File: src/rtl/spm_serial_driver_if.sv
// Operand/product handshake bundle between a client and the serial-parallel multiplier driver.
// The client drives operands and out_ready; the driver answers with in_ready and the product.
interface spm_serial_driver_if #(
  parameter int unsigned WIDTH = 32
);
  logic               in_valid;
  logic               in_ready;
  logic [WIDTH-1:0]   in_x;
  logic [WIDTH-1:0]   in_y;
  logic               out_valid;
  logic               out_ready;
  logic [2*WIDTH-1:0] out_p;

  modport master (
    output in_valid, in_x, in_y, out_ready,
    input  in_ready, out_valid, out_p
  );

  modport slave (
    input  in_valid, in_x, in_y, out_ready,
    output in_ready, out_valid, out_p
  );
endinterface

File: src/rtl/spm_serial_driver.sv
// Sequencer for a serial-parallel multiplier array: holds x in parallel, feeds sign-extended
// y LSB first, and collects the serial product back into a parallel word.
module spm_serial_driver #(
  parameter int unsigned WIDTH = 32,
  parameter int unsigned LAT   = 1
) (
  input  logic                   clk,
  input  logic                   rst,
  spm_serial_driver_if.slave     bus,
  output logic                   busy,
  output logic [WIDTH-1:0]       spm_x,
  output logic                   spm_y,
  input  logic                   spm_p,
  output logic                   spm_rst
);

  localparam int unsigned NCyc = 2 * WIDTH + LAT;
  localparam int unsigned CntW = $clog2(NCyc);
  localparam logic [CntW-1:0] CntLast = CntW'(NCyc - 1);

  typedef enum logic [1:0] {StIdle, StClear, StShift, StDone} state_e;

  state_e               state_q, state_d;
  logic [CntW-1:0]      cnt_q, cnt_d;
  logic [WIDTH-1:0]     x_q, x_d;
  logic [WIDTH-1:0]     y_q, y_d;
  logic [2*WIDTH-1:0]   p_q, p_d;
  logic                 accept;
  logic                 sample_en;
  logic                 y_live;

  assign accept = (state_q == StIdle) && bus.in_valid;

  // With LAT=0 every shift cycle samples and carries a live y bit; the compares would be constant.
  if (LAT == 0) begin : g_lat0
    assign sample_en = 1'b1;
    assign y_live    = 1'b1;
  end else begin : g_lat
    localparam logic [CntW-1:0] CntLat  = CntW'(LAT);
    localparam logic [CntW-1:0] CntSext = CntW'(2 * WIDTH);
    assign sample_en = (cnt_q >= CntLat);
    assign y_live    = (cnt_q < CntSext);
  end

  always_ff @(posedge clk) begin
    if (rst) begin
      state_q <= StIdle;
    end else begin
      state_q <= state_d;
    end
  end

  always_comb begin
    state_d = state_q;
    unique case (state_q)
      StIdle:  if (accept) state_d = StClear;
      StClear: state_d = StShift;
      StShift: if (cnt_q == CntLast) state_d = StDone;
      StDone:  if (bus.out_ready) state_d = StIdle;
      default: state_d = StIdle;
    endcase
  end

  always_ff @(posedge clk) begin
    if (rst) begin
      cnt_q <= '0;
      x_q   <= '0;
      y_q   <= '0;
      p_q   <= '0;
    end else begin
      cnt_q <= cnt_d;
      x_q   <= x_d;
      y_q   <= y_d;
      p_q   <= p_d;
    end
  end

  // y is consumed by an arithmetic right shift, so bit 0 walks through y and then repeats the sign.
  always_comb begin
    cnt_d = cnt_q;
    x_d   = x_q;
    y_d   = y_q;
    p_d   = p_q;
    unique case (state_q)
      StIdle: begin
        if (accept) begin
          x_d = bus.in_x;
          y_d = bus.in_y;
        end
      end
      StClear: cnt_d = '0;
      StShift: begin
        if (cnt_q != CntLast) cnt_d = cnt_q + 1'b1;
        y_d = {y_q[WIDTH-1], y_q[WIDTH-1:1]};
        if (sample_en) p_d = {spm_p, p_q[2*WIDTH-1:1]};
      end
      default: ;
    endcase
  end

  // Outputs are forced to their idle values while rst is high, ahead of the reset edge.
  always_comb begin
    bus.in_ready  = !rst && (state_q == StIdle);
    bus.out_valid = !rst && (state_q == StDone);
    bus.out_p     = rst ? '0 : p_q;
    busy          = !rst && (state_q != StIdle);
    spm_x         = rst ? '0 : x_q;
    spm_y         = !rst && (state_q == StShift) && y_live && y_q[0];
    spm_rst       = rst || (state_q != StShift);
  end

endmodule

File: src/flat_wrapper.sv
// flat-port wrapper written by rule: the top's interface ports become plain ports
module spm_serial_driver_flat 
#(
  parameter int unsigned WIDTH = 32,
  parameter int unsigned LAT   = 1
)
  (clk, rst, busy, spm_x, spm_y, spm_p, spm_rst, bus_in_valid, bus_in_x, bus_in_y, bus_out_ready, bus_in_ready, bus_out_valid, bus_out_p);
  spm_serial_driver_if #(.WIDTH(WIDTH)) bus_i ();
  input  logic clk;
  input  logic rst;
  output logic busy;
  output logic [WIDTH-1:0] spm_x;
  output logic spm_y;
  input  logic spm_p;
  output logic spm_rst;
  input wire logic [$bits(bus_i.in_valid)-1:0] bus_in_valid;
  input wire logic [$bits(bus_i.in_x)-1:0] bus_in_x;
  input wire logic [$bits(bus_i.in_y)-1:0] bus_in_y;
  input wire logic [$bits(bus_i.out_ready)-1:0] bus_out_ready;
  output wire logic [$bits(bus_i.in_ready)-1:0] bus_in_ready;
  output wire logic [$bits(bus_i.out_valid)-1:0] bus_out_valid;
  output wire logic [$bits(bus_i.out_p)-1:0] bus_out_p;
  assign bus_i.in_valid = bus_in_valid;
  assign bus_i.in_x = bus_in_x;
  assign bus_i.in_y = bus_in_y;
  assign bus_i.out_ready = bus_out_ready;
  assign bus_in_ready = bus_i.in_ready;
  assign bus_out_valid = bus_i.out_valid;
  assign bus_out_p = bus_i.out_p;
  spm_serial_driver #(.WIDTH(WIDTH), .LAT(LAT)) u_core (.clk(clk), .rst(rst), .bus(bus_i), .busy(busy), .spm_x(spm_x), .spm_y(spm_y), .spm_p(spm_p), .spm_rst(spm_rst));
endmodule
File: config.mk
export PLATFORM = ihp-sg13g2
export DESIGN_NAME = spm_serial_driver_flat
export DESIGN_NICKNAME = d
export VERILOG_FILES = /design/src/rtl/spm_serial_driver_if.sv /design/src/rtl/spm_serial_driver.sv /design/src/flat_wrapper.sv
export SDC_FILE = /design/constraint.sdc
export NUM_CORES = 1
export LEC_CHECK = 0
export ABC_AREA = 1
export BUFFER_PORTS_ARGS = -buffer_cell sg13g2_buf_2
export CORE_MARGIN = 20
export CORE_UTILIZATION = 45
export DETAILED_ROUTE_END_ITERATION = 8
export GPL_TIMING_DRIVEN = 1
export PLACE_DENSITY = 0.7
export SLEW_MARGIN = 20
export SYNTH_ARGS = -nofsm -noshare
export SYNTH_HDL_FRONTEND = slang
export SYNTH_SLANG_ARGS = --single-unit
export TNS_END_PERCENT = 1
File: constraint.sdc
create_clock -name clk -period 1.3 [get_ports clk]
set_clock_uncertainty 0.05 [all_clocks]
set_input_delay 0.065 -clock clk [delete_from_list [all_inputs] [get_ports clk]]
set_output_delay 0.065 -clock clk [all_outputs]
set_load 0.03 [all_outputs]
### Yosys cells after proc, flatten, opt, wreduce, memory -nomap -nowiden

Cells that the tools add are included.

| storage, ports and cells | value |
|---|---|
| input bits | 69 |
| output and inout bits | 101 |
| register bits after elaboration | 137 |
| word-level logic and storage cells | 49 |

| operators by class | value |
|---|---|
| muxes and demuxes | 10 |
| reductions and logical operators | 19 |
| magnitude comparators | 2 |
| equality and inequality tests | 10 |
| bitwise operators | 1 |
| add/subtract/negate cells | 1 |

Operators by type and width:

| operator | number |
|---|---|
| $mux W32 | 2 |
| $mux W64 | 1 |
| $pmux W32 S2 | 1 |
| $pmux W7 S2 | 1 |
| $pmux W2 S4 | 1 |
| $reduce_and A2 Y1 | 4 |
| $add A7 B1 Y7 const B | 1 |
| $eq A7 B7 Y1 const B | 1 |
| $ge A7 B1 Y1 const B | 1 |
| $logic_and A1 B1 Y1 | 7 |
| $lt A7 B7 Y1 const B | 1 |
| $mux W7 | 1 |
| $ne A7 B7 Y1 const B | 1 |
| $mux W2 | 3 |
| $ne A2 B1 Y1 const B | 3 |
| $reduce_and A3 Y1 | 2 |
| $reduce_bool A2 Y1 | 3 |
| $eq A2 B2 Y1 const B | 2 |
| $ne A2 B2 Y1 const B | 2 |
| $eq A2 B1 Y1 const B | 1 |
| $logic_not A2 Y1 | 1 |
| $logic_not A1 Y1 | 1 |
| $logic_or A1 B1 Y1 | 1 |
| $not A1 Y1 | 1 |

### Longest topological paths before layout

Gate-level depths: netlist (run 1).

| depth | value |
|---|---|
| depth after elaboration | 4 |
| depth in mapped cells | 8 |
| mapped depth without buffers | 8 |

### Worst setup path after synthesis (run 1)

OpenSTA, ideal clock, no wires.

| timing | value |
|---|---|
| kind | reg-to-output |
| start point | register u_core.state_q[1] |
| end point | output port spm_y |
| data arrival time | 1.135 ns |
| path buffers | 1 |
| setup slack | 0.050 ns |
| stages on the path, launching flop included | 6 |
| path through | dfrbpq_1 inv_1 nor2_2 buf_1 nand2_1 nor3_1 |

| on the way | value |
|---|---|
| cells in the longest elaborated chain, start to end | 4 |

RTL lines:

| what | RTL line | source |
|---|---|---|
| start, declared | spm_serial_driver.sv:23 | `state_e state_q, state_d;` |
| start signal, assigned | spm_serial_driver.sv:47 | `state_q <= StIdle;` |
| start signal, assigned | spm_serial_driver.sv:49 | `state_q <= state_d;` |
| $eq A2 B2 Y1 | spm_serial_driver.sv:108 | `spm_y = !rst && (state_q == StShift) && y_live && y_q[0];` |
| $logic_and A1 B1 Y1 (3 in a row) | spm_serial_driver.sv:108 |  |
| end, declared | flat_wrapper.sv:13 | `output logic spm_y;` |

Every way passes these cells.

### Worst setup path in the final report (run 1)

| timing | value |
|---|---|
| start point | register u_core.state_q[1] |
| end point | register u_core.p_q[47] |

| on the way | value |
|---|---|
| cells in the longest elaborated chain, start to end | 2 |

RTL lines:

| what | RTL line | source |
|---|---|---|
| $eq A2 B2 Y1 | spm_serial_driver.sv:84 | `unique case (state_q)` |
| $reduce_and A2 Y1 (no source line) | n/a |  |
| end signal, assigned | spm_serial_driver.sv:74 | `p_q <= p_d;` |
| end, declared | spm_serial_driver.sv:27 | `logic [2*WIDTH-1:0] p_q, p_d;` |

Every way passes these cells.
A chain may end at the register's enable or synchronous reset.

==> flow_summary.html, run 1 <==
<table>
<tr><th>Metric</th><th>Value</th></tr>
<tr><th colspan="2">Setup path</th></tr>
<tr><td>Register-to-register setup slack</td><td>110 ps</td></tr>
<tr><td>Type of the worst setup path</td><td>reg -&gt; reg</td></tr>
<tr><td>Crit end category</td><td>flop</td></tr>
<tr><td>Worst Path Buf+Inv</td><td>3</td></tr>
<tr><td>Reg-to-reg critical path startpoint</td><td>u_core.state_q[1]</td></tr>
<tr><td>Capture point of the critical path</td><td>u_core.p_q[47]</td></tr>
<tr><td>Cell family with the largest share of critical-path delay</td><td>simple AND/OR/NAND/NOR gates</td></tr>
<tr><td>WP depth</td><td>8</td></tr>
<tr><td>Arr. time, crit path</td><td>1380 ps</td></tr>
<tr><td>Kind of start point of the critical path</td><td>flop</td></tr>
<tr><td>Number of cells on the worst reg-to-reg path</td><td>8</td></tr>
<tr><td>CP cell instances</td><td>inv_1 -&gt; nor2_2 -&gt; o21ai_1 -&gt; nor2_2 -&gt; buf_8 -&gt; buf_2 -&gt; nor2_1 -&gt; nor2_1</td></tr>
<tr><td>Slowest stage delay, CP</td><td>210 ps</td></tr>
<tr><td>Crit-path max FO</td><td>8</td></tr>
<tr><td>Crit path max-delay cell type</td><td>sg13g2_dfrbpq_2</td></tr>
<tr><td>Worst EP required</td><td>1490 ps</td></tr>
<tr><td>Launch point of the critical path</td><td>u_core.state_q[1]</td></tr>
<tr><td>Capture point of the worst reg-to-reg path</td><td>u_core.p_q[47]</td></tr>
<tr><th colspan="2">Floorplan</th></tr>
<tr><td>Placement Rows</td><td>42</td></tr>
<tr><td>Floorplan Core Area</td><td>26,000 um^2</td></tr>
<tr><td>Initial Util</td><td>46.6%</td></tr>
<tr><td>Tap cells</td><td>0</td></tr>
<tr><td>Height of the die</td><td>204 um</td></tr>
<tr><td>Number of top-level pins</td><td>170</td></tr>
<tr><td>Die Outline Area</td><td>41,600 um^2</td></tr>
<tr><td>Chip width</td><td>204 um</td></tr>
<tr><th colspan="2">Timing</th></tr>
<tr><td>Slew at the pin closest to its max-slew limit</td><td>179 ps</td></tr>
<tr><td>Final count of hold timing violations</td><td>0</td></tr>
<tr><td>Final-layout setup total negative slack</td><td>0 ps</td></tr>
<tr><td>Number of max-slew violations in the final report</td><td>0</td></tr>
<tr><td>Pins over their fanout limit</td><td>1</td></tr>
<tr><td>FMAX</td><td>840 MHz</td></tr>
<tr><td>Final setup violating endpoints</td><td>0</td></tr>
<tr><td>Final setup margin</td><td>110 ps</td></tr>
<tr><td>Final Critical Period</td><td>1190 ps</td></tr>
<tr><td>Share of the clock period used by the worst path after layout</td><td>91.5%</td></tr>
<tr><td>Relative slew slack</td><td>92.9%</td></tr>
<tr><th colspan="2">Min path</th></tr>
<tr><td>Hold Crit Depth</td><td>5</td></tr>
<tr><td>Class of the tightest hold or removal check</td><td>in -&gt; reg</td></tr>
<tr><th colspan="2">Placed design</th></tr>
<tr><td>HPWL after DPL</td><td>18.6 mm</td></tr>
<tr><td>Pre-CTS setup slack</td><td>67.1 ps</td></tr>
<tr><td>IO buf count</td><td>169</td></tr>
<tr><td>Routability Congestion</td><td>0.543</td></tr>
<tr><td>Placed inst area</td><td>14,900 um^2</td></tr>
<tr><th colspan="2">Clock tree</th></tr>
<tr><td>Maximum root-to-sink buffer count</td><td>3</td></tr>
<tr><td>Clock tree from TritonCTS</td><td>done</td></tr>
<tr><td>Clock slew at reported path FFs</td><td>20 ps</td></tr>
<tr><td>Root buf cell</td><td>sg13g2_buf_8</td></tr>
<tr><td>H-tree depth reported by CTS</td><td>5</td></tr>
<tr><td>Clk Latency, worst-skew pair</td><td>370 ps</td></tr>
<tr><td>CTS Sinks</td><td>137</td></tr>
<tr><td>Total clock buffers created by CTS</td><td>49</td></tr>
<tr><th colspan="2">Route</th></tr>
<tr><td>Overall via count from detail_route</td><td>6,060</td></tr>
<tr><td>First-iteration detailed-routing DRC count</td><td>233</td></tr>
<tr><td>Wire length on Metal3</td><td>10.8 mm</td></tr>
<tr><td>Top layer in use</td><td>Metal4</td></tr>
<tr><td>Remaining antenna violation count</td><td>0</td></tr>
<tr><td>Via density</td><td>4.75</td></tr>
<tr><td>Detailed Route WL</td><td>25.2 mm</td></tr>
<tr><td>Total iterations of the first detailed-routing run</td><td>4</td></tr>
<tr><td>Post-route DRC</td><td>0</td></tr>
<tr><td>Average wire length per cell after detail routing</td><td>19.7 um</td></tr>
<tr><td>Detailed-routed wire length on Metal4</td><td>190 um</td></tr>
<tr><td>Wire length on Metal2</td><td>14.2 mm</td></tr>
<tr><th colspan="2">Synth</th></tr>
<tr><td>Simple-gate share of the synthesized area</td><td>23.7%</td></tr>
<tr><td>Synth Register Bits</td><td>137</td></tr>
<tr><td>Yosys cell types</td><td>20</td></tr>
<tr><td>Share of the synthesized netlist area taken by xor and xnor gates</td><td>0%</td></tr>
<tr><td>Cell area after synthesis</td><td>12,100 um^2</td></tr>
<tr><td>Part of the Yosys area used for sequential elements</td><td>55.5%</td></tr>
<tr><td>Share of the synthesized area in compound gates (AO/OA/AOI/OAI)</td><td>12.7%</td></tr>
<tr><td>Average cell area after synthesis</td><td>15.1 um^2</td></tr>
<tr><td>Share of synthesized area spent on multiplexers</td><td>0%</td></tr>
<tr><td>Dominant combinational cell family by area after synthesis</td><td>simple AND/OR/NAND/NOR gates</td></tr>
<tr><td>Post-synthesis cell count</td><td>801</td></tr>
<tr><td>Ys Warns</td><td>1</td></tr>
<tr><th colspan="2">Outcome</th></tr>
<tr><td>Result of the run</td><td>finished, violations left</td></tr>
<tr><td>Violations in the final reports</td><td>fanout limit</td></tr>
<tr><th colspan="2">GRT</th></tr>
<tr><td>Overall overflow remaining after global route</td><td>0</td></tr>
<tr><td>Antenna violations before repair</td><td>0</td></tr>
<tr><td>Wire length of the first global-routing pass</td><td>39.5 mm</td></tr>
<tr><td>Total Routing Usage GR</td><td>8.10%</td></tr>
<tr><td>Vias in the first global route</td><td>6,343</td></tr>
<tr><td>Largest net degree at the start of global routing</td><td>17</td></tr>
<tr><th colspan="2">Pwr</th></tr>
<tr><td>Worst voltage drop across the vdd grid</td><td>14.1 mV</td></tr>
<tr><td>Power density over the cells</td><td>728 nW/um^2</td></tr>
<tr><td>Leakage power total</td><td>653 nW</td></tr>
<tr><td>Final total power</td><td>12.8 mW</td></tr>
<tr><th colspan="2">Layout</th></tr>
<tr><td># diodes</td><td>0</td></tr>
<tr><td>NumNets Final</td><td>1,337</td></tr>
<tr><td>Post-synthesis to final-layout area growth</td><td>45.5%</td></tr>
<tr><td>Share of cells above drive strength 1</td><td>20.7%</td></tr>
<tr><td>Post-route core utilization</td><td>67.7%</td></tr>
<tr><td>Final instance area</td><td>17,600 um^2</td></tr>
<tr><th colspan="2">Run</th></tr>
<tr><td>Max Cap Viol</td><td>0</td></tr>
</table>
-- logic make-up after synthesis --
family,after synthesis
DFF,137
buffers and inverters,123
other,1
and+or+nand+nor,371
AOI/OAI and AO/OA,169
-- per-layer routing --
layer	global-route usage [%]	up-vias
Metal4	0	0
Metal1	-	3428
Metal5	0	-
Metal3	12.6	40
Metal2	20.7	2592
-- sequential cells by signal, indices dropped and copies added (netlist names) --
register and flops:
u_core.x_q 32, u_core.state_q 2, u_core.p_q 64, u_core.y_q 32, u_core.cnt_q 7
-- cell usage after synthesis, drive strengths merged --
| master | n | share of area [%] |
|---|---|---|
| nor2 | 241 | 15 |
| buf | 52 | 4.8 |
| nor2b | 73 | 5.5 |
| tiehi | 1 | 0.060 |
| nor3 | 5 | 0.37 |
| nand4 | 1 | 0.090 |
| o21ai | 92 | 6.9 |
| a21oi | 77 | 5.8 |
| nand3 | 5 | 0.37 |
| inv | 71 | 3.2 |
| and2 | 1 | 0.075 |
| nand2b | 4 | 0.30 |
| dfrbpq | 137 | 55 |
| nand2 | 41 | 2.5 |
-- per-stage QoR --
stage,cells,hold WS [ps]
after floorplan,937,135
after global placement,1148,203
after detailed placement,1148,204
after CTS,1274,61.1
after global routing,1275,93.7
final,1275,64.3
-- cells in the final DEF, fill, tap and decap left out --
cell | Yosys | layout
sg13g2_a21oi_1 | 77 | 77
sg13g2_and2_1 | 1 | 1
sg13g2_buf_1 | 22 | 59
sg13g2_buf_16 | 0 | 16
sg13g2_buf_2 | 15 | 191
sg13g2_buf_4 | 7 | 7
sg13g2_buf_8 | 8 | 40
sg13g2_dfrbpq_1 | 137 | 136
sg13g2_dfrbpq_2 | 0 | 1
sg13g2_dlygate4sd3_1 | 0 | 68
sg13g2_inv_1 | 69 | 78
sg13g2_inv_2 | 2 | 2
sg13g2_nand2_1 | 41 | 39
sg13g2_nand2_2 | 0 | 2
sg13g2_nand2b_1 | 4 | 4
sg13g2_nand3_1 | 5 | 5
sg13g2_nand4_1 | 1 | 1
sg13g2_nor2_1 | 239 | 238
sg13g2_nor2_2 | 2 | 3
sg13g2_nor2b_1 | 71 | 71
sg13g2_nor2b_2 | 2 | 2
sg13g2_nor3_1 | 5 | 5
sg13g2_o21ai_1 | 92 | 92
sg13g2_tiehi | 1 | 137
-- timing repair --
item,in CTS,in global routing
hold endpoints to repair,68,0
setup endpoints to repair,0,52
setup buffers,0,1
gates resized for setup,0,15
hold buffers,68,0
-- power breakdown --
part           switching [mW]  internal [mW]  total [mW]
combinational           0.794          0.554        1.35
clock                    1.50           3.66        5.17
sequential             0.0800           6.22        6.30
-- layout make-up --
class / instances / area, um^2
inverter: 71 / 390
clock inverter: 9 / 49.0
clock buffer: 49 / 1500
multi-input combinational: 540 / 4410
tie: 137 / 994
sequential: 137 / 6710
fill: 1285 / 8380
timing repair buffer: 332 / 3540
-- tightest hold or removal path, delay by kind of cell --
kind	cells	cell delay, ps
buffers and inverters	2	220
AND/OR/NAND/NOR	3	150
-- worst min path at each step --
stage	start	slack [ps]	to
after global placement	spm_p	200	u_core.p_q[63]
after detailed placement	spm_p	200	u_core.p_q[63]
after floorplan	spm_p	130	u_core.p_q[63]
final	rst	60	u_core.p_q[1]
after global routing	rst	90	u_core.p_q[1]
after CTS	rst	60	u_core.cnt_q[5]
Note: power is estimated with default switching activity, not from simulation.
==> run 2: changes to the inputs <==
Settings changed: CORE_UTILIZATION 45 to 54, PLACE_DENSITY 0.7 to not set, PLACE_DENSITY_LB_ADDON set to 0.3.
==> run 2 against run 1 <==
Net effect:
- the run still ends with fanout limit unresolved
- non-clock buffer count stayed put
- design area is 1.0% higher
- die area decreased by 14%
- sequential power barely moved
- setup slack got worse by 84 ps
- combinational power up 5%
- core utilization increased by 15 points
- count of clock-buffer cells in the layout unchanged
- critical path depth decreased by 2
- routed wire length grew 11%
- cell count stayed put
- largest power group unchanged
==> flow_summary.html, run 2 (synthesis gave the netlist of run 1 again) <==
<table>
<tr><th>Metric</th><th>Value</th></tr>
<tr><th colspan="2">Pwr</th></tr>
<tr><td>Internal portion of total power</td><td>10.5 mW (+0.18%)</td></tr>
<tr><td>Total net switching power</td><td>2.47 mW (+4.0%)</td></tr>
<tr><td>Sequential Power Share</td><td>48.8% (-0.4 points)</td></tr>
<tr><td>Combinational share of power</td><td>11.0% (+0.5 points)</td></tr>
<tr><td>Portion of total power attributed to the clock network</td><td>40.2% (about the same)</td></tr>
<tr><td>Power density over the cells</td><td>727 nW/um^2 (-0.14%)</td></tr>
<tr><td>Final total power</td><td>12.9 mW (+0.89%)</td></tr>
<tr><td>Net Sw Frac</td><td>19.1% (+0.57 points)</td></tr>
<tr><td>Leakage power total</td><td>392 nW (-40%)</td></tr>
<tr><td>Worst voltage drop across the vdd grid</td><td>12.7 mV (-9.8%)</td></tr>
<tr><th colspan="2">Timing</th></tr>
<tr><td>Final setup margin</td><td>25.8 ps (-84.1 ps)</td></tr>
<tr><td>FMAX</td><td>785 MHz (-6.6%)</td></tr>
<tr><td>RSZ-0062 raised after global routing</td><td>yes</td></tr>
<tr><td>Slew at the pin closest to its max-slew limit</td><td>178 ps (-1.41 ps)</td></tr>
<tr><td>Pins over their fanout limit</td><td>1 (unchanged)</td></tr>
<tr><td>Final Critical Period</td><td>1270 ps (+84.1 ps)</td></tr>
<tr><td>Hold Worst Slack</td><td>1.18 ps (-63.1 ps)</td></tr>
<tr><td>Final count of hold timing violations</td><td>0 (unchanged)</td></tr>
<tr><td>Relative slew slack</td><td>92.9% (about the same)</td></tr>
<tr><td>Share of the clock period used by the worst path after layout</td><td>98.0% (+6.5 points)</td></tr>
<tr><td>Final setup violating endpoints</td><td>0 (unchanged)</td></tr>
<tr><td>Number of max-slew violations in the final report</td><td>0 (unchanged)</td></tr>
<tr><th colspan="2">Layout</th></tr>
<tr><td>Final instance area</td><td>17,800 um^2 (+1.0%)</td></tr>
<tr><td>Largest registers</td><td>u_core.p_q x64, u_core.x_q x32, u_core.y_q x32</td></tr>
<tr><td>Most flop-heavy register</td><td>u_core.p_q</td></tr>
<tr><td>Share of cells above drive strength 1</td><td>22.0% (+1.3 points)</td></tr>
<tr><td># diodes</td><td>0 (unchanged)</td></tr>
<tr><td>Flip-flop count of the largest register after layout</td><td>64 (unchanged)</td></tr>
<tr><td>Non-filler cells in the finished layout</td><td>1,275 (unchanged)</td></tr>
<tr><td>Most used cells in the layout excluding fill and tap cells</td><td>sg13g2_nor2_1, sg13g2_buf_2, sg13g2_tiehi</td></tr>
<tr><td>Leading cell type in the layout, fill and taps excluded</td><td>sg13g2_nor2_1</td></tr>
<tr><td>Post-synthesis to final-layout area growth</td><td>47.0%</td></tr>
<tr><td>NumNets Final</td><td>1,337 (unchanged)</td></tr>
<tr><th colspan="2">GRT</th></tr>
<tr><td>Vias in the first global route</td><td>6,552 (+3.3%)</td></tr>
<tr><td>Largest net degree at the start of global routing</td><td>17 (unchanged)</td></tr>
<tr><td>Overall overflow remaining after global route</td><td>0 (unchanged)</td></tr>
<tr><td>Total Routing Usage GR</td><td>10.3% (+2.2 points)</td></tr>
<tr><td>Wire length of the first global-routing pass</td><td>43.2 mm (+9.6%)</td></tr>
<tr><td>Antenna violations before repair</td><td>0 (unchanged)</td></tr>
<tr><th colspan="2">Placed design</th></tr>
<tr><td>IO buf count</td><td>169 (unchanged)</td></tr>
<tr><td>Placed inst area</td><td>14,800 um^2 (-0.44%)</td></tr>
<tr><td>Placed cell count</td><td>1,144 (-0.35%)</td></tr>
<tr><td>Routability Congestion</td><td>0.537 (-1.2%)</td></tr>
<tr><td>Pre-CTS setup slack</td><td>1.91 ps (-65.2 ps)</td></tr>
<tr><td>HPWL after DPL</td><td>19.1 mm (+3.2%)</td></tr>
<tr><th colspan="2">Floorplan</th></tr>
<tr><td>Initial Util</td><td>56.4% (+9.9 points)</td></tr>
<tr><td>Chip width</td><td>190 um (-7.0%)</td></tr>
<tr><td>Die Outline Area</td><td>36,000 um^2 (-14%)</td></tr>
<tr><td>Tap cells</td><td>0 (unchanged)</td></tr>
<tr><td>Floorplan Core Area</td><td>21,400 um^2 (-17%)</td></tr>
<tr><td>Number of top-level pins</td><td>170 (unchanged)</td></tr>
<tr><td>Placement Rows</td><td>38 (-9.5%)</td></tr>
<tr><td>Height of the die</td><td>190 um (-7.0%)</td></tr>
<tr><th colspan="2">Clock tree</th></tr>
<tr><td>Maximum root-to-sink buffer count</td><td>3 (unchanged)</td></tr>
<tr><td>Clk Latency, worst-skew pair</td><td>370 ps (about the same)</td></tr>
<tr><td>Clock tree from TritonCTS</td><td>done</td></tr>
<tr><td>H-tree depth reported by CTS</td><td>5 (unchanged)</td></tr>
<tr><td>Clock slew at reported path FFs</td><td>30 ps (about the same)</td></tr>
<tr><td>CTS Sinks</td><td>137 (unchanged)</td></tr>
<tr><td>Total clock buffers created by CTS</td><td>49 (unchanged)</td></tr>
<tr><td>Root buf cell</td><td>sg13g2_buf_8</td></tr>
<tr><th colspan="2">Route</th></tr>
<tr><td>Overall via count from detail_route</td><td>6,476 (+6.9%)</td></tr>
<tr><td>Remaining antenna violation count</td><td>0 (unchanged)</td></tr>
<tr><td>Detailed-routed wire length on Metal4</td><td>1.14 mm (+500%)</td></tr>
<tr><td>First-iteration detailed-routing DRC count</td><td>308 (+32%)</td></tr>
<tr><td>Via density</td><td>5.08 (+6.9%)</td></tr>
<tr><td>Wire length on Metal2</td><td>16.1 mm (+13%)</td></tr>
<tr><td>Wire length on Metal3</td><td>10.8 mm (+0.42%)</td></tr>
<tr><td>Average wire length per cell after detail routing</td><td>22.0 um (+11%)</td></tr>
<tr><td>Post-route DRC</td><td>0 (unchanged)</td></tr>
<tr><td>Detailed Route WL</td><td>28.0 mm (+11%)</td></tr>
<tr><td>Total iterations of the first detailed-routing run</td><td>4 (unchanged)</td></tr>
<tr><td>Top layer in use</td><td>Metal4</td></tr>
<tr><th colspan="2">Setup path</th></tr>
<tr><td>Number of cells on the worst reg-to-reg path</td><td>9 (+1)</td></tr>
<tr><td>Kind of start point of the critical path</td><td>flop</td></tr>
<tr><td>Crit-path max FO</td><td>6 (-2)</td></tr>
<tr><td>Crit end category</td><td>output port</td></tr>
<tr><td>Type of the worst setup path</td><td>reg -&gt; out</td></tr>
<tr><td>Worst EP required</td><td>1190 ps (-300 ps)</td></tr>
<tr><td>Arr. time, crit path</td><td>1160 ps (-220 ps)</td></tr>
<tr><th colspan="2">Min path</th></tr>
<tr><td>Class of the tightest hold or removal check</td><td>in -&gt; reg</td></tr>
<tr><td>Hold Crit Depth</td><td>3 (-2)</td></tr>
<tr><th colspan="2">Outcome</th></tr>
<tr><td>Violations in the final reports</td><td>fanout limit</td></tr>
<tr><td>Result of the run</td><td>finished, violations left</td></tr>
<tr><th colspan="2">Run</th></tr>
<tr><td>Max Cap Viol</td><td>0 (unchanged)</td></tr>
</table>
[run 2: critical path, stage by stage (launching register included)]
cell	delay [ps]
sg13g2_dfrbpq_2	230
sg13g2_inv_4	40
sg13g2_nor2_2	130
sg13g2_buf_8	110
sg13g2_nand2_2	50
sg13g2_nor3_2	120
sg13g2_buf_8	110
[run 2: cell type report]
class | instances | area (um^2)
Sequential cell | 137 | 6720
Multi-Input combinational cell | 540 | 4470
Fill cell | 783 | 3660
Timing Repair Buffer | 332 | 3650
Clock buffer | 49 | 1500
Tie cell | 137 | 994
Inverter | 71 | 399
Clock inverter | 9 | 49.0
[run 2: through the flow]
step                      utilization [%]  setup TNS, ps
after global routing                 82.9           -934
after global placement               69.0              0
after CTS                            81.6          -25.7
after detailed placement             69.1              0
final                                82.9              0
after floorplan                         -              0
[run 2: worst paths after layout]
path,from,end,slack [ps]
max reg2reg,u_core.state_q[1],u_core.p_q[9],30
max,u_core.state_q[1],spm_y,30
min reg2reg,u_core.x_q[27],u_core.x_q[27],240
min,rst,u_core.cnt_q[2],1
[run 2: repair_timing]
item / CTS / global route
endpoints found under the hold margin: 67 / 0
setup buffers: 1 / 5
pin swaps: 1 / 5
resized for setup: 8 / 39
hold buffers: 67 / 0
setup endpoints to repair: 10 / 103
[run 2: routing by layer]
metal	vias up	GRT usage (%)
Metal5	-	0
Metal4	0	0.744
Metal3	135	14.1
Metal2	2908	28.4
Metal1	3433	-
[run 2: power groups by stage]
stage / Sequential [mW] / Clock, mW / Combinational (mW)
after floorplan: 6.32 / 0 / 0.803
after global placement: 6.34 / 0 / 1.16
after detailed placement: 6.35 / 0 / 1.19
after CTS: 6.31 / 5.22 / 1.34
after global routing: 6.34 / 5.43 / 1.56
final: 6.32 / 5.20 / 1.42
==> run 3: changes to the inputs <==
Settings changed: CORE_MARGIN 20 to 24, CORE_UTILIZATION 54 to 56, CTS_BUF_LIST set to sg13g2_buf_8.
==> run 3 against run 2 <==
Net effect:
- the flow still finishes with violations (fanout limit)
- total power down 8.4%
- core utilization decreased by 2.4 points
- sequential share of layout area rose by 1.7 points
- sequential power is essentially flat
- via count shrank 1.4%
- critical path type is now reg -> reg
- critical endpoint is now u_core.p_q[21]
- largest power group unchanged
==> flow_summary.html, run 3 (synthesis gave the netlist of run 1 again) <==
<table>
<tr><th>Metric</th><th>Value</th></tr>
<tr><th colspan="2">Outcome</th></tr>
<tr><td>Result of the run</td><td>finished, violations left</td></tr>
<tr><td>Violations in the final reports</td><td>fanout limit</td></tr>
<tr><th colspan="2">Route</th></tr>
<tr><td>Total iterations of the first detailed-routing run</td><td>4 (unchanged)</td></tr>
<tr><td>Remaining antenna violation count</td><td>0 (unchanged)</td></tr>
<tr><td>Detailed-routed wire length on Metal4</td><td>897 um (-21%)</td></tr>
<tr><td>Wire length on Metal3</td><td>11.0 mm (+1.7%)</td></tr>
<tr><td>Overall via count from detail_route</td><td>6,386 (-1.4%)</td></tr>
<tr><td>First-iteration detailed-routing DRC count</td><td>386 (+25%)</td></tr>
<tr><td>Post-route DRC</td><td>0 (unchanged)</td></tr>
<tr><td>Wire length on Metal2</td><td>16.3 mm (+1.2%)</td></tr>
<tr><td>Detailed Route WL</td><td>28.2 mm (+0.49%)</td></tr>
<tr><td>Average wire length per cell after detail routing</td><td>22.3 um (+1.4%)</td></tr>
<tr><td>Via density</td><td>5.05 (-0.53%)</td></tr>
<tr><th colspan="2">Clock tree</th></tr>
<tr><td>Clk Latency, worst-skew pair</td><td>300 ps (-70 ps)</td></tr>
<tr><td>Root buf cell</td><td>sg13g2_buf_8</td></tr>
<tr><td>CTS Sinks</td><td>137 (unchanged)</td></tr>
<tr><td>H-tree depth reported by CTS</td><td>5 (unchanged)</td></tr>
<tr><td>Clock tree from TritonCTS</td><td>done</td></tr>
<tr><td>Clock slew at reported path FFs</td><td>30 ps (about the same)</td></tr>
<tr><td>Maximum root-to-sink buffer count</td><td>3 (unchanged)</td></tr>
<tr><td>Total clock buffers created by CTS</td><td>49 (unchanged)</td></tr>
<tr><th colspan="2">Layout</th></tr>
<tr><td>Most used cells in the layout excluding fill and tap cells</td><td>sg13g2_nor2_1, sg13g2_buf_2, sg13g2_tiehi</td></tr>
<tr><td>Flip-flop count of the largest register after layout</td><td>64 (unchanged)</td></tr>
<tr><td>NumNets Final</td><td>1,326 (-0.82%)</td></tr>
<tr><td>Multi-input gate area in the final layout</td><td>4430 um^2 (-0.89%)</td></tr>
<tr><td>Most flop-heavy register</td><td>u_core.p_q</td></tr>
<tr><td>Largest registers</td><td>u_core.p_q x64, u_core.x_q x32, u_core.y_q x32</td></tr>
<tr><td>Post-route core utilization</td><td>80.6% (-2.4 points)</td></tr>
<tr><td>Final instance area</td><td>17,000 um^2 (-4.4%)</td></tr>
<tr><td># diodes</td><td>0 (unchanged)</td></tr>
<tr><td>Post-synthesis to final-layout area growth</td><td>40.5%</td></tr>
<tr><td>Non-filler cells in the finished layout</td><td>1,264 (-0.86%)</td></tr>
<tr><td>Leading cell type in the layout, fill and taps excluded</td><td>sg13g2_nor2_1</td></tr>
<tr><td>Fill cell count</td><td>835 (+6.6%)</td></tr>
<tr><td>Seq. cell area</td><td>6710 um^2 (about the same)</td></tr>
<tr><td>Share of cells above drive strength 1</td><td>20.7% (-1.2 points)</td></tr>
<tr><th colspan="2">Pwr</th></tr>
<tr><td>Leakage power total</td><td>395 nW (+0.65%)</td></tr>
<tr><td>Portion of total power attributed to the clock network</td><td>35.3% (-4.9 points)</td></tr>
<tr><td>Sequential Power Share</td><td>53.3% (+4.5 points)</td></tr>
<tr><td>Total net switching power</td><td>2.33 mW (-5.7%)</td></tr>
<tr><td>Combinational share of power</td><td>11.4% (+0.4 points)</td></tr>
<tr><td>Worst voltage drop across the vdd grid</td><td>6.74 mV (-47%)</td></tr>
<tr><td>Net Sw Frac</td><td>19.7% (+0.56 points)</td></tr>
<tr><td>Power density over the cells</td><td>697 nW/um^2 (-4.1%)</td></tr>
<tr><td>Internal portion of total power</td><td>9.52 mW (-9.0%)</td></tr>
<tr><th colspan="2">Setup path</th></tr>
<tr><td>Type of the worst setup path</td><td>reg -&gt; reg</td></tr>
<tr><td>Crit path max-delay cell type</td><td>sg13g2_dfrbpq_1</td></tr>
<tr><td>CP cell instances</td><td>nor2_2 -&gt; nand2_2 -&gt; o21ai_1 -&gt; buf_2 -&gt; buf_2 -&gt; buf_4 -&gt; nor2_1 -&gt; nor2_1</td></tr>
<tr><td>Worst EP required</td><td>1420 ps (+230 ps)</td></tr>
<tr><td>Arr. time, crit path</td><td>1310 ps (+150 ps)</td></tr>
<tr><td>Crit-path max FO</td><td>7 (+1)</td></tr>
<tr><td>Kind of start point of the critical path</td><td>flop</td></tr>
<tr><td>Crit end category</td><td>flop</td></tr>
<tr><td>Slowest stage delay, CP</td><td>200 ps (-30 ps)</td></tr>
<tr><th colspan="2">GRT</th></tr>
<tr><td>Total Routing Usage GR</td><td>9.86% (-0.48 points)</td></tr>
<tr><td>Antenna violations before repair</td><td>0 (unchanged)</td></tr>
<tr><td>Overall overflow remaining after global route</td><td>0 (unchanged)</td></tr>
<tr><td>Vias in the first global route</td><td>6,470 (-1.3%)</td></tr>
<tr><td>Wire length of the first global-routing pass</td><td>43.6 mm (+0.86%)</td></tr>
<tr><td>Largest net degree at the start of global routing</td><td>17 (unchanged)</td></tr>
<tr><th colspan="2">Floorplan</th></tr>
<tr><td>Height of the die</td><td>195 um (+2.8%)</td></tr>
<tr><td>Die Outline Area</td><td>38,000 um^2 (+5.7%)</td></tr>
<tr><td>Tap cells</td><td>0 (unchanged)</td></tr>
<tr><td>Number of top-level pins</td><td>170 (unchanged)</td></tr>
<tr><td>Floorplan Core Area</td><td>21,100 um^2 (-1.6%)</td></tr>
<tr><td>Placement Rows</td><td>38 (unchanged)</td></tr>
<tr><td>Initial Util</td><td>57.3% (+0.92 points)</td></tr>
<tr><td>Chip width</td><td>195 um (+2.8%)</td></tr>
<tr><th colspan="2">Timing</th></tr>
<tr><td>FMAX</td><td>844 MHz (+7.6%)</td></tr>
<tr><td>Final setup margin</td><td>115 ps (+89.5 ps)</td></tr>
<tr><td>Final Critical Period</td><td>1180 ps (-89.5 ps)</td></tr>
<tr><td>RSZ-0062 raised after global routing</td><td>yes</td></tr>
<tr><td>Share of the clock period used by the worst path after layout</td><td>91.1% (-6.9 points)</td></tr>
<tr><td>Pins over their fanout limit</td><td>1 (unchanged)</td></tr>
<tr><td>Final count of hold timing violations</td><td>0 (unchanged)</td></tr>
<tr><td>Number of max-slew violations in the final report</td><td>0 (unchanged)</td></tr>
<tr><td>Hold Worst Slack</td><td>16.3 ps (+15.2 ps)</td></tr>
<tr><td>Slew at the pin closest to its max-slew limit</td><td>177 ps (-0.602 ps)</td></tr>
<tr><td>Final setup violating endpoints</td><td>0 (unchanged)</td></tr>
<tr><td>Relative slew slack</td><td>92.9% (about the same)</td></tr>
<tr><th colspan="2">Run</th></tr>
<tr><td>Max Cap Viol</td><td>0 (unchanged)</td></tr>
<tr><th colspan="2">Placed design</th></tr>
<tr><td>Pre-CTS setup slack</td><td>23.8 ps (+21.9 ps)</td></tr>
<tr><td>Placed cell count</td><td>1,150 (+0.52%)</td></tr>
<tr><td>Routability Congestion</td><td>0.576 (+7.4%)</td></tr>
<tr><td>HPWL after DPL</td><td>19.2 mm (about the same)</td></tr>
<tr><td>IO buf count</td><td>169 (unchanged)</td></tr>
<tr><td>Placed inst area</td><td>14,800 um^2 (+0.21%)</td></tr>
<tr><th colspan="2">Min path</th></tr>
<tr><td>Class of the tightest hold or removal check</td><td>in -&gt; reg</td></tr>
</table>
-- run 3: final cells by class --
cell class,count,share of cell area [%]
clock buffers,49,6.80
clock inverters,9,0.288
inverters,71,2.29
multi-input cells,540,26.1
flip-flops and latches,137,39.5
tie cells,137,5.85
repair buffers,321,19.2
-- run 3: power by group through the flow --
stage                     Combinational [mW]  Sequential (mW)  Clock (mW)
after floorplan                        0.803             6.32           0
after global routing                    1.50             6.34        4.44
after global placement                  1.16             6.34           0
final                                   1.35             6.32        4.19
after CTS                               1.29             6.31        4.17
after detailed placement                1.18             6.35           0
-- run 3: repair_timing --
action / in CTS / in global routing
setup buffers: 0 / 3
endpoints found under the hold margin: 52 / 1
hold buffers: 52 / 1
setup endpoints to repair: 0 / 60
gates resized for setup: 0 / 17
-- run 3: per-stage QoR --
step | total power [mW] | TNS [ps]
finish | 11.9 | 0
global placement | 7.50 | 0
detailed placement | 7.53 | 0
global route | 12.3 | -5.15
floorplan | 7.13 | 0
CTS | 11.8 | 0
-- run 3: path summary, 6_finish.rpt --
check	endpoint	slack (ps)	cells after the start	start
max	u_core.p_q[21]	120	8	u_core.cnt_q[0]
min	u_core.y_q[25]	20	5	bus_in_y[25]
max reg2reg	u_core.p_q[21]	120	8	u_core.cnt_q[0]
min reg2reg	u_core.x_q[24]	240	2	u_core.x_q[24]
-- run 3: metal layers --
layer   global-route usage [%]  part of all wire, %  up-vias
Metal5                       0                    0        -
Metal4                   0.425                  3.2        0
Metal3                    13.8                   39      144
Metal2                    26.7                   58     2827
Metal1                       -                    -     3415
-- run 3: worst max-delay path, delay by kind of cell (launching register included) --
family / cells / cell delay [ps]
flip-flops: 1 / 200
buffers and inverters: 3 / 390
AND/OR/NAND/NOR: 4 / 240
AO/OA/AOI/OAI: 1 / 170
